$ cat src/rtl/shiftr_engine.sv
// -----------------------------------------------------------------------------
// shiftr_engine
//
// Multi-mode serial shift engine. A WIDTH-bit word is parallel-loaded, then a
// start command runs a latched number of single-bit shifts, one per cycle
// with enable high. Each step reports the bit that fell out on so. Operations
// are logical right/left with a fill bit, rotate right and arithmetic right.
//
// Ports:
//   clk     rising-edge clock
//   rst     synchronous active-high reset
//   data    parallel load value
//   load    load data into o; aborts any running operation
//   start   begin an operation (accepted only while idle)
//   mode    00 logical right, 01 logical left, 10 rotate right, 11 arith right
//   amt     number of single-bit steps (0 gives an immediate done)
//   w       fill bit for the logical modes
//   enable  advance one step per cycle while shifting; low stalls
//   o       register contents
//   so      bit most recently shifted out
//   busy    high while an operation is in progress
//   done    one-cycle completion pulse
// -----------------------------------------------------------------------------
module shiftr_engine #(
  parameter int WIDTH = 16,
  parameter int AMT_W = 5
) (
  input  logic             clk,
  input  logic             rst,
  input  logic [WIDTH-1:0] data,
  input  logic             load,
  input  logic             start,
  input  logic [1:0]       mode,
  input  logic [AMT_W-1:0] amt,
  input  logic             w,
  input  logic             enable,
  output logic [WIDTH-1:0] o,
  output logic             so,
  output logic             busy,
  output logic             done
);

  typedef enum logic {
    S_IDLE  = 1'b0,
    S_SHIFT = 1'b1
  } state_t;

  localparam logic [1:0] M_LSR = 2'b00;
  localparam logic [1:0] M_LSL = 2'b01;
  localparam logic [1:0] M_ROR = 2'b10;

  state_t           state_q, state_d;
  logic [WIDTH-1:0] o_q, o_d;
  logic             so_q, so_d;
  logic             done_q, done_d;
  logic [AMT_W-1:0] cnt_q, cnt_d;
  logic [1:0]       mode_q, mode_d;
  logic             w_q, w_d;

  // One-bit step of the latched operation applied to the current word.
  logic [WIDTH-1:0] step_o;
  logic             step_so;

  always_comb begin
    step_o  = o_q;
    step_so = so_q;
    case (mode_q)
      M_LSR: begin
        step_o  = {w_q, o_q[WIDTH-1:1]};
        step_so = o_q[0];
      end
      M_LSL: begin
        step_o  = {o_q[WIDTH-2:0], w_q};
        step_so = o_q[WIDTH-1];
      end
      M_ROR: begin
        step_o  = {o_q[0], o_q[WIDTH-1:1]};
        step_so = o_q[0];
      end
      default: begin
        step_o  = {o_q[WIDTH-1], o_q[WIDTH-1:1]};
        step_so = o_q[0];
      end
    endcase
  end

  always_comb begin
    state_d = state_q;
    o_d     = o_q;
    so_d    = so_q;
    done_d  = 1'b0;
    cnt_d   = cnt_q;
    mode_d  = mode_q;
    w_d     = w_q;

    if (load) begin
      // Load wins over start and over any step; so keeps its last value.
      o_d     = data;
      state_d = S_IDLE;
    end else begin
      case (state_q)
        S_IDLE: begin
          if (start) begin
            if (amt != '0) begin
              mode_d  = mode;
              w_d     = w;
              cnt_d   = amt;
              state_d = S_SHIFT;
            end else begin
              // Zero-length operation completes immediately.
              done_d = 1'b1;
            end
          end
        end
        S_SHIFT: begin
          if (enable) begin
            o_d   = step_o;
            so_d  = step_so;
            cnt_d = cnt_q - 1'b1;
            // Final step: leave SHIFT on the same edge so a start seen
            // during the done cycle is accepted without a gap.
            if (cnt_q == AMT_W'(1)) begin
              state_d = S_IDLE;
              done_d  = 1'b1;
            end
          end
        end
        default: state_d = S_IDLE;
      endcase
    end
  end

  always_ff @(posedge clk) begin
    if (rst) begin
      state_q <= S_IDLE;
      o_q     <= '0;
      so_q    <= 1'b0;
      done_q  <= 1'b0;
      cnt_q   <= '0;
      mode_q  <= 2'b00;
      w_q     <= 1'b0;
    end else begin
      state_q <= state_d;
      o_q     <= o_d;
      so_q    <= so_d;
      done_q  <= done_d;
      cnt_q   <= cnt_d;
      mode_q  <= mode_d;
      w_q     <= w_d;
    end
  end

  assign o    = o_q;
  assign so   = so_q;
  assign busy = (state_q == S_SHIFT);
  assign done = done_q;

endmodule

$ cat config.mk
export PLATFORM = asap7
export DESIGN_NAME = shiftr_engine
export DESIGN_NICKNAME = d
export VERILOG_FILES = /design/src/rtl/shiftr_engine.sv
export SDC_FILE = /design/constraint.sdc
export NUM_CORES = 1
export LEC_CHECK = 0
export ABC_AREA = 1
export ABC_CLOCK_PERIOD_IN_PS = 260
export BUFFER_PORTS_ARGS = -buffer_cell BUFx2_ASAP7_75t_R
export CAP_MARGIN = 0
export CORE_MARGIN = 2
export CORE_UTILIZATION = 55
export CORNER = TC
export DETAILED_ROUTE_END_ITERATION = 12
export PLACE_DENSITY = 0.81
export SYNTH_ARGS = -nofsm -noshare
export SYNTH_HDL_FRONTEND = slang
export SYNTH_SLANG_ARGS = --single-unit
$ cat constraint.sdc
# times in ps, capacitances in fF
create_clock -name clk -period 260 [get_ports clk]
set_input_delay 52 -clock clk [delete_from_list [all_inputs] [get_ports clk]]
set_output_delay 52 -clock clk [all_outputs]
set_load 5 [all_outputs]
# After elaboration in Yosys (flattened, before gate mapping)
# Index checks and enable logic that the tools add are counted.
totals:
  reg_bits: 27
  input_bits: 29
classes:
  addsub: 1
  eq_ne: 6
  mux: 19
  bitwise: 2
  n_reduce_logical: 11
ops:
  columns: ["operator", "n"]
  rows:
  - ["$mux 16", 3]
  - ["$pmux 16 s3", 1]
  - ["$mux 5", 3]
  - ["$pmux 5 s2", 1]
  - ["$mux 1", 9]
  - ["$reduce_and 4->1", 2]
  - ["$ne 2x2->1 const B", 3]
  - ["$reduce_and 3->1", 2]
  - ["$eq 5x1->1 const B", 1]
  - ["$reduce_bool 5->1", 1]
  - ["$sub 5x1->5 const B", 1]
  - ["$pmux 1 s2", 2]
  - ["$reduce_bool 2->1", 2]
  - ["$reduce_bool 4->1", 1]
  - ["$eq 2x1->1 const B", 1]
  - ["$eq 2x2->1 const B", 1]
  - ["$logic_not 2->1", 1]
  - ["$not 1->1", 2]
  - ["$reduce_and 2->1", 1]
  - ["$reduce_or 2->1", 1]

# Longest topological paths before layout
# Gate-level depths: netlist (run 1).
logic_depth:
  word_depth: 5
  ltp_mapped: 8
  ltp_nobuf: 7

# Least setup slack after synthesis (run 1)
# Ideal clock, no wire load.
synth_path:
  path_type: "register -> register"
  from: "register state_q (netlist: busy)"
  to: "register o_q[15] (netlist: o[15])"
  setup_ps: 21.5
  arrival_ps: 191.0
  required_time_ps: 238.5
  slack_ps: 47.5
  stages_incl_launch_ff: 8
  path_buffers: 2
  synth_period_minus_slack_ps: 212.5
  path_cell_list: "DFFHQNx1 -> BUFx6f -> NOR2x2 -> NOR2x2 -> BUFx6f -> AOI211x1 -> NAND2x1 -> AOI21x1"
synth_between:
  elab_chain_len: 2
synth_lines:
  columns: ["item", "line", "rtl"]
  rows:
  - ["start: declaration", "52", "state_t state_q, state_d;"]
  - ["start signal: assignment", "143", "state_q <= state_d;"]
  - ["$reduce_bool 2->1 (no source line)", null, null]
  - ["$reduce_and 3->1 (no source line)", null, null]
  - ["end signal: assignment", "136", "o_q <= '0;"]
  - ["end signal: assignment", "144", "o_q <= o_d;"]
  - ["end: declaration", "53", "logic [WIDTH-1:0] o_q, o_d;"]
# No other way between the ends.
# A chain may end at the register's enable or synchronous reset.

# Worst setup path in the final report (run 1)
layout_path:
  from: "register state_q (netlist: busy)"
  to: "output port busy"
layout_lines:
  columns: ["item", "line", "rtl"]
  rows:
  - ["end: declaration", "39", "output logic busy,"]
# No word-level cell between the ends.

==> results.md, run 1 <==
- Outcome: finished, final reports clean
- Post-route design area: 33.3 um^2
- Setup_tns: 0 ps
- Vias per std cell: 6.27
- Slew headroom: 73.5%
- Grt ovf: 0
- CTS resizes: 0
- Crit end category: output pin
- Final cell count without fillers: 343
- CTS buffer count: 3
- Hold Crit Class: in2reg
- Fill cell count: 287
- Layout cell share with drive strength beyond 1: 35.2%
- Clk sinks: 27
- Pre-CTS setup slack: 29.1 ps
- DRC: 0
- Post-CTS Setup Inserts: 0
- Gate count of the mapped netlist: 244
- Initial DRC count: 27
- Die area: 124 um^2
- Clock Pin Slew Worst Setup and Hold Paths: 50 ps
- Fin crit period: 248 ps
- Crit path kind: reg2out
- First-pass GRT wire length: 945 um
- Syn nets: 273
- Placed Area: 32.6 um^2
- Area Overhead vs Synth: 19.2%
- Worst Path Arrival: 196 ps
- Largest net degree at the start of global routing: 18
- Die Height: 11.1 um
- Crit Path Max Fanout: 8
- Max Slew Vio Count: 0
- Critical path launch point type: flip-flop
- Ant. Diodes: 0
- Via count: 2,149
- Hold buffers post-CTS: 0
- Final setup fails: 0
- Row count: 25
- Clock Root Buffer: BUFx2
- Final Hold Fails: 0
- Initial core utilization: 58.5%
- Most frequent cells in the layout: BUFx2 (50), INVx1 (36), NAND2x1 (29)
- Cell Area, Synth: 27.9 um^2
- Achievable Freq: 4030 MHz
- Gr usage total: 5.85%
- Antenna-violating nets left: 0
- H-tree depth: 1
- Sequential fraction of the synthesis area: 28.2%
- Placed cells: 339
- Setup WS post-layout: 11.7 ps
- Number of buffers added on ports: 47
- CTS Buffer Depth: 2
- Leak: 27.6 nW
- Cell Pwr Density: 9990 nW/um^2
- Final wirelength: 591 um
- Yosys cell types: 26
- Slew @ Worst Pin: 84.7 ps
- Syn_area_per_cell: 0.114 um^2
- Drt wl/cell: 1.72 um
- Yosys reg bits: 27
- RD Place Congestion: 0.549
- HPWL after DPL: 489 um
- DR pass1 iterations: 2
- Commonest non-fill, non-tap cell in the layout: BUFx2
- Critical path required time: 208 ps
- Clk_skew: 5.11 ps
- Final net count: 323
- RSZ-0062 raised after global routing: no
- Core region area: 47.7 um^2
- Vias in the first global route: 2,012
- Final worst path period share: 95.5%
- Ports: 48
- Die Span X: 11.1 um
- Final Power: 0.333 mW
- Synth Warn #: 1
- Max VDD drop: 2.94 mV
- Maxcap violations: 0
- CTS tree: built
- Skew-Pair Late Insertion Delay: 54 ps
## path summary, 6_finish.rpt
| path | start | endpoint | slack, ps | cells past startpoint |
|---|---|---|---|---|
| setup reg to reg | busy | o[3] | 31 | 5 |
| setup / recovery | busy | busy | 12 | 2 |
| hold reg to reg | so | so | 67 | 2 |
| hold / removal | data[9] | o[9] | 13 | 3 |
## sequential cells by signal, summed over array words and instances, names as in the netlist
name and flops:
busy 1, mode_q 2, done 1, so 1, cnt_q 5, o 16
w_q 1
## metrics by stage
stage                     hold slack (ps)  utilization [%]
final                                13.4             69.7
after global routing                 11.8             69.7
after CTS                            13.1             69.7
after detailed placement             68.8             68.3
after global placement               67.2             68.3
after floorplan                      60.5                -
## metal layers
metal / track usage, % / vias up / wire length, um
M5: 2.33 / 0 / 38
M2: 12.4 / 1095 / 221
M6: 0 / 0 / 0
M1: - / 889 / -
M3: 10.9 / 134 / 263
M4: 2.89 / 31 / 67
M7: 0 / - / 0
## critical path, cell delays in order (launching register included)
cell and delay [ps]:
DFFHQNx1 78, INVx3 28, BUFx2 34
## kinds of logic (layout without fill, tap and decap cells)
logic type | Yosys count | count (layout) | synth area share, %
flip-flops | 27 | 27 | 28.2
AO/OA/AOI/OAI | 78 | 78 | 31.6
buffers and inverters | 51 | 100 | 10.2
XOR/XNOR | 2 | 2 | 1.15
AND/OR/NAND/NOR | 86 | 86 | 28.9
## layout make-up
| cell class | instances | area [um^2] | share of cell area, % |
|---|---|---|---|
| Tap cell | 50 | 1.46 | 4.38 |
| Inverter | 40 | 1.82 | 5.48 |
| Sequential cell | 27 | 7.87 | 23.7 |
| Clock buffer | 4 | 0.656 | 1.97 |
| Timing Repair Buffer | 56 | 4.27 | 12.8 |
| Multi-Input combinational cell | 166 | 17.2 | 51.7 |
## report_power, final
group / internal [mW] / switching (mW) / total [mW] / leakage, nW
Sequential: 0.131 / 0.00713 / 0.138 / 6.07
Combinational: 0.0437 / 0.0600 / 0.104 / 20.6
Clock: 0.0501 / 0.0403 / 0.0904 / 0.921
Total: 0.225 / 0.107 / 0.333 / 27.6
## synth_stat cells (all sizes together)
cell / count / area share [%]
OR3: 8 / 2.5
XNOR2: 1 / 0.57
AND3: 9 / 2.8
NAND3: 4 / 2.3
OA211: 1 / 0.42
AOI211: 1 / 0.63
AO21: 12 / 3.8
INV: 40 / 6.5
AOI221: 1 / 0.73
BUF: 11 / 3.7
DFFHQN: 27 / 28
NAND2: 30 / 9.6
AOI21: 20 / 8.4
NOR3: 1 / 0.57
AND2: 14 / 4.4
NOR2: 20 / 6.7
OA21: 19 / 6.9
AOI22: 7 / 3.7
XOR2: 1 / 0.57
OAI21: 17 / 7.1
Power figures use the tool's default switching activity.
==> run 2, diff against run 1 <==
- ABC_AREA: 1 -> 0
- CORE_UTILIZATION: 55 -> 54
==> run 2 against run 1 <==
Compared with the run above: clock power shrank 40%; clock skew shrank 0.19 ps; cell count shrank 13%; utilization is essentially flat; register-to-register slack lost 3 ps; largest cell class unchanged.
==> results.md, run 2 <==
- DR pass1 iterations: 3
- Initial DRC count: 40
- Sequential Power Share: 49.6%
- Worst Path Arrival: 197 ps
- Die Height: 10.9 um
- Gr usage total: 5.95%
- Cell Pwr Density: 9240 nW/um^2
- P_int: 0.190 mW
- H-tree depth: 1
- Skew-Pair Late Insertion Delay: 53 ps
- Hold Crit Class: in2reg
- Max VDD drop: 2.64 mV
- Slew @ Worst Pin: 105 ps
- Max Slew Vio Count: 0
- CTS buffer count: 3
- Count leader, synth: INVx1
- Sw Pwr: 0.0940 mW
- Row count: 24
- Combinational share of power: 31.5%
- Crit path cell chain: INVx3 -> BUFx2
- Most frequent cells in the layout: BUFx2 (51), INVx1 (30), DFFHQNx1 (26)
- Slowest stage delay, CP: 84 ps
- RD Place Congestion: 0.536
- RSZ-0062 raised after global routing: no
- Core region area: 44.1 um^2
- Commonest non-fill, non-tap cell in the layout: BUFx2
- Drt wl/cell: 1.99 um
- Final core utilization: 69.7%
- Final setup fails: 0
- CP max-delay cell: DFFHQNx2
- Outcome: finished, final reports clean
- Ports: 48
- Power share of the clock group: 19.0%
- Critical path required time: 208 ps
- Clk sinks: 27
- Commonest cells post-synth: INVx1 (30), DFFHQNx1 (27), OA211x2 (17)
- Clock Root Buffer: BUFx2
- Final worst path period share: 95.8%
- Ant. Diodes: 0
- Synth area leader: DFFHQNx1
- Final net count: 279
- Yosys reg bits: 27
- Die area: 119 um^2
- Synth async-reset ratio: 0%
- Die Span X: 10.9 um
- DRC: 0
- Layout cell share with drive strength beyond 1: 48.6%
- HPWL after DPL: 441 um
- Grt ovf: 0
- Clk_skew: 4.92 ps
- Initial core utilization: 58.5%
- Synth area leaders: DFFHQNx1 (31%), OA211x2 (7.7%), OA31x2 (6.8%)
- Largest net degree at the start of global routing: 24
- Final Hold Fails: 0
- Leak: 24.9 nW
- Crit path max-delay family: flip-flops
- Sw Ratio: 33.1%
- Number of buffers added on ports: 47
- Critical path launch point type: flip-flop
- Syn nets: 231
- Yosys cell types: 30
- Final wirelength: 591 um
- Sequential fraction of the synthesis area: 30.5%
- Clock Pin Slew Worst Setup and Hold Paths: 47 ps
- Yosys top cell area share: 30.5%
- Fin crit period: 249 ps
- CP Buf/Inv Count: 2
- Fill cell count: 256
- Cell Area, Synth: 25.8 um^2
- Antenna-violating nets left: 0
- Area Overhead vs Synth: 19.3%
- Register Area: 7.89 um^2
- Synth Warn #: 1
- Gate count of the mapped netlist: 202
- First-pass GRT wire length: 937 um
- Via count: 2,086
- CTS Buffer Depth: 2
- Hold buffers post-CTS: 0
- Crit end category: output pin
- Maxcap violations: 0
- Syn_area_per_cell: 0.128 um^2
- Setup_tns: 0 ps
- Crit Path Max Fanout: 8
- Crit path kind: reg2out
- Vias per std cell: 7.02
- Vias in the first global route: 1,849
- Slew headroom: 67.1%
- Main synth FF type: DFFHQNx1
- Max reg flops: 16
- CTS tree: built
- Footprint of the multi-input gates: 15.4 um^2
- Achievable Freq: 4020 MHz
==> run 2: power groups by stage <==
stage	registers (mW)	clock network (mW)	logic, mW
floorplan	0.145	0	0.0694
global placement	0.146	0	0.0881
detailed placement	0.146	0	0.0887
CTS	0.141	0.0535	0.0889
global route	0.141	0.0572	0.0934
finish	0.141	0.0539	0.0895
==> run 2: timing repair <==
| action | in CTS | in global routing |
|---|---|---|
| pin swaps | 0 | 0 |
| setup endpoints to repair | 1 | 1 |
| resized for setup | 1 | 0 |
| setup buffers | 0 | 2 |
==> run 2: worst paths after layout <==
kind	from	end	depth (start not counted)	slack, ps
hold / removal	data[15]	o[15]	3	15
hold reg to reg	cnt_q[3]	cnt_q[3]	1	67
setup / recovery	busy	busy	2	11
setup reg to reg	busy	cnt_q[0]	5	28
==> run 2: routing by layer <==
metal | routed length, um | share of wire, % | track usage [%]
M2 | 236 | 40 | 14.0
M3 | 269 | 46 | 10.6
M4 | 63 | 11 | 2.72
M5 | 20 | 3.4 | 1.60
M6 | 0 | 0 | 0
M7 | 0 | 0 | 0
==> run 2: cell type report <==
class,count,share of cell area [%]
multi-input combinational,129,50.0
timing repair buffer,57,14.2
clock buffer,4,0.948
tap,48,4.55
sequential,27,25.7
inverter,32,4.69
==> run 2: tightest hold or removal path: cells and delay by family <==
family | cells | cell delay (ps)
AO/OA/AOI/OAI | 2 | 21
buffers and inverters | 1 | 16
==> run 2: logic make-up (layout without fill, tap and decap cells) <==
kind of cell / after synthesis / after routing / synth area share [%]
AOI/OAI and AO/OA: 80 / 80 / 42.0
and+or+nand+nor: 49 / 49 / 17.6
buffers and inverters: 46 / 93 / 9.84
DFF: 27 / 27 / 30.5
==> run 2: per-stage QoR <==
stage               hold slack [ps]  instances  worst slack, ps  total power, mW  cell area, um^2
finish                         14.6        297             11.0            0.284             30.7
global route                   12.2        297             4.72            0.292             30.7
CTS                            15.0        295             3.53            0.283             30.6
floorplan                      60.7        202             36.4            0.214             25.8
global placement               65.5        291             25.6            0.234             30.3
detailed placement             65.5        291             23.6            0.235             30.3
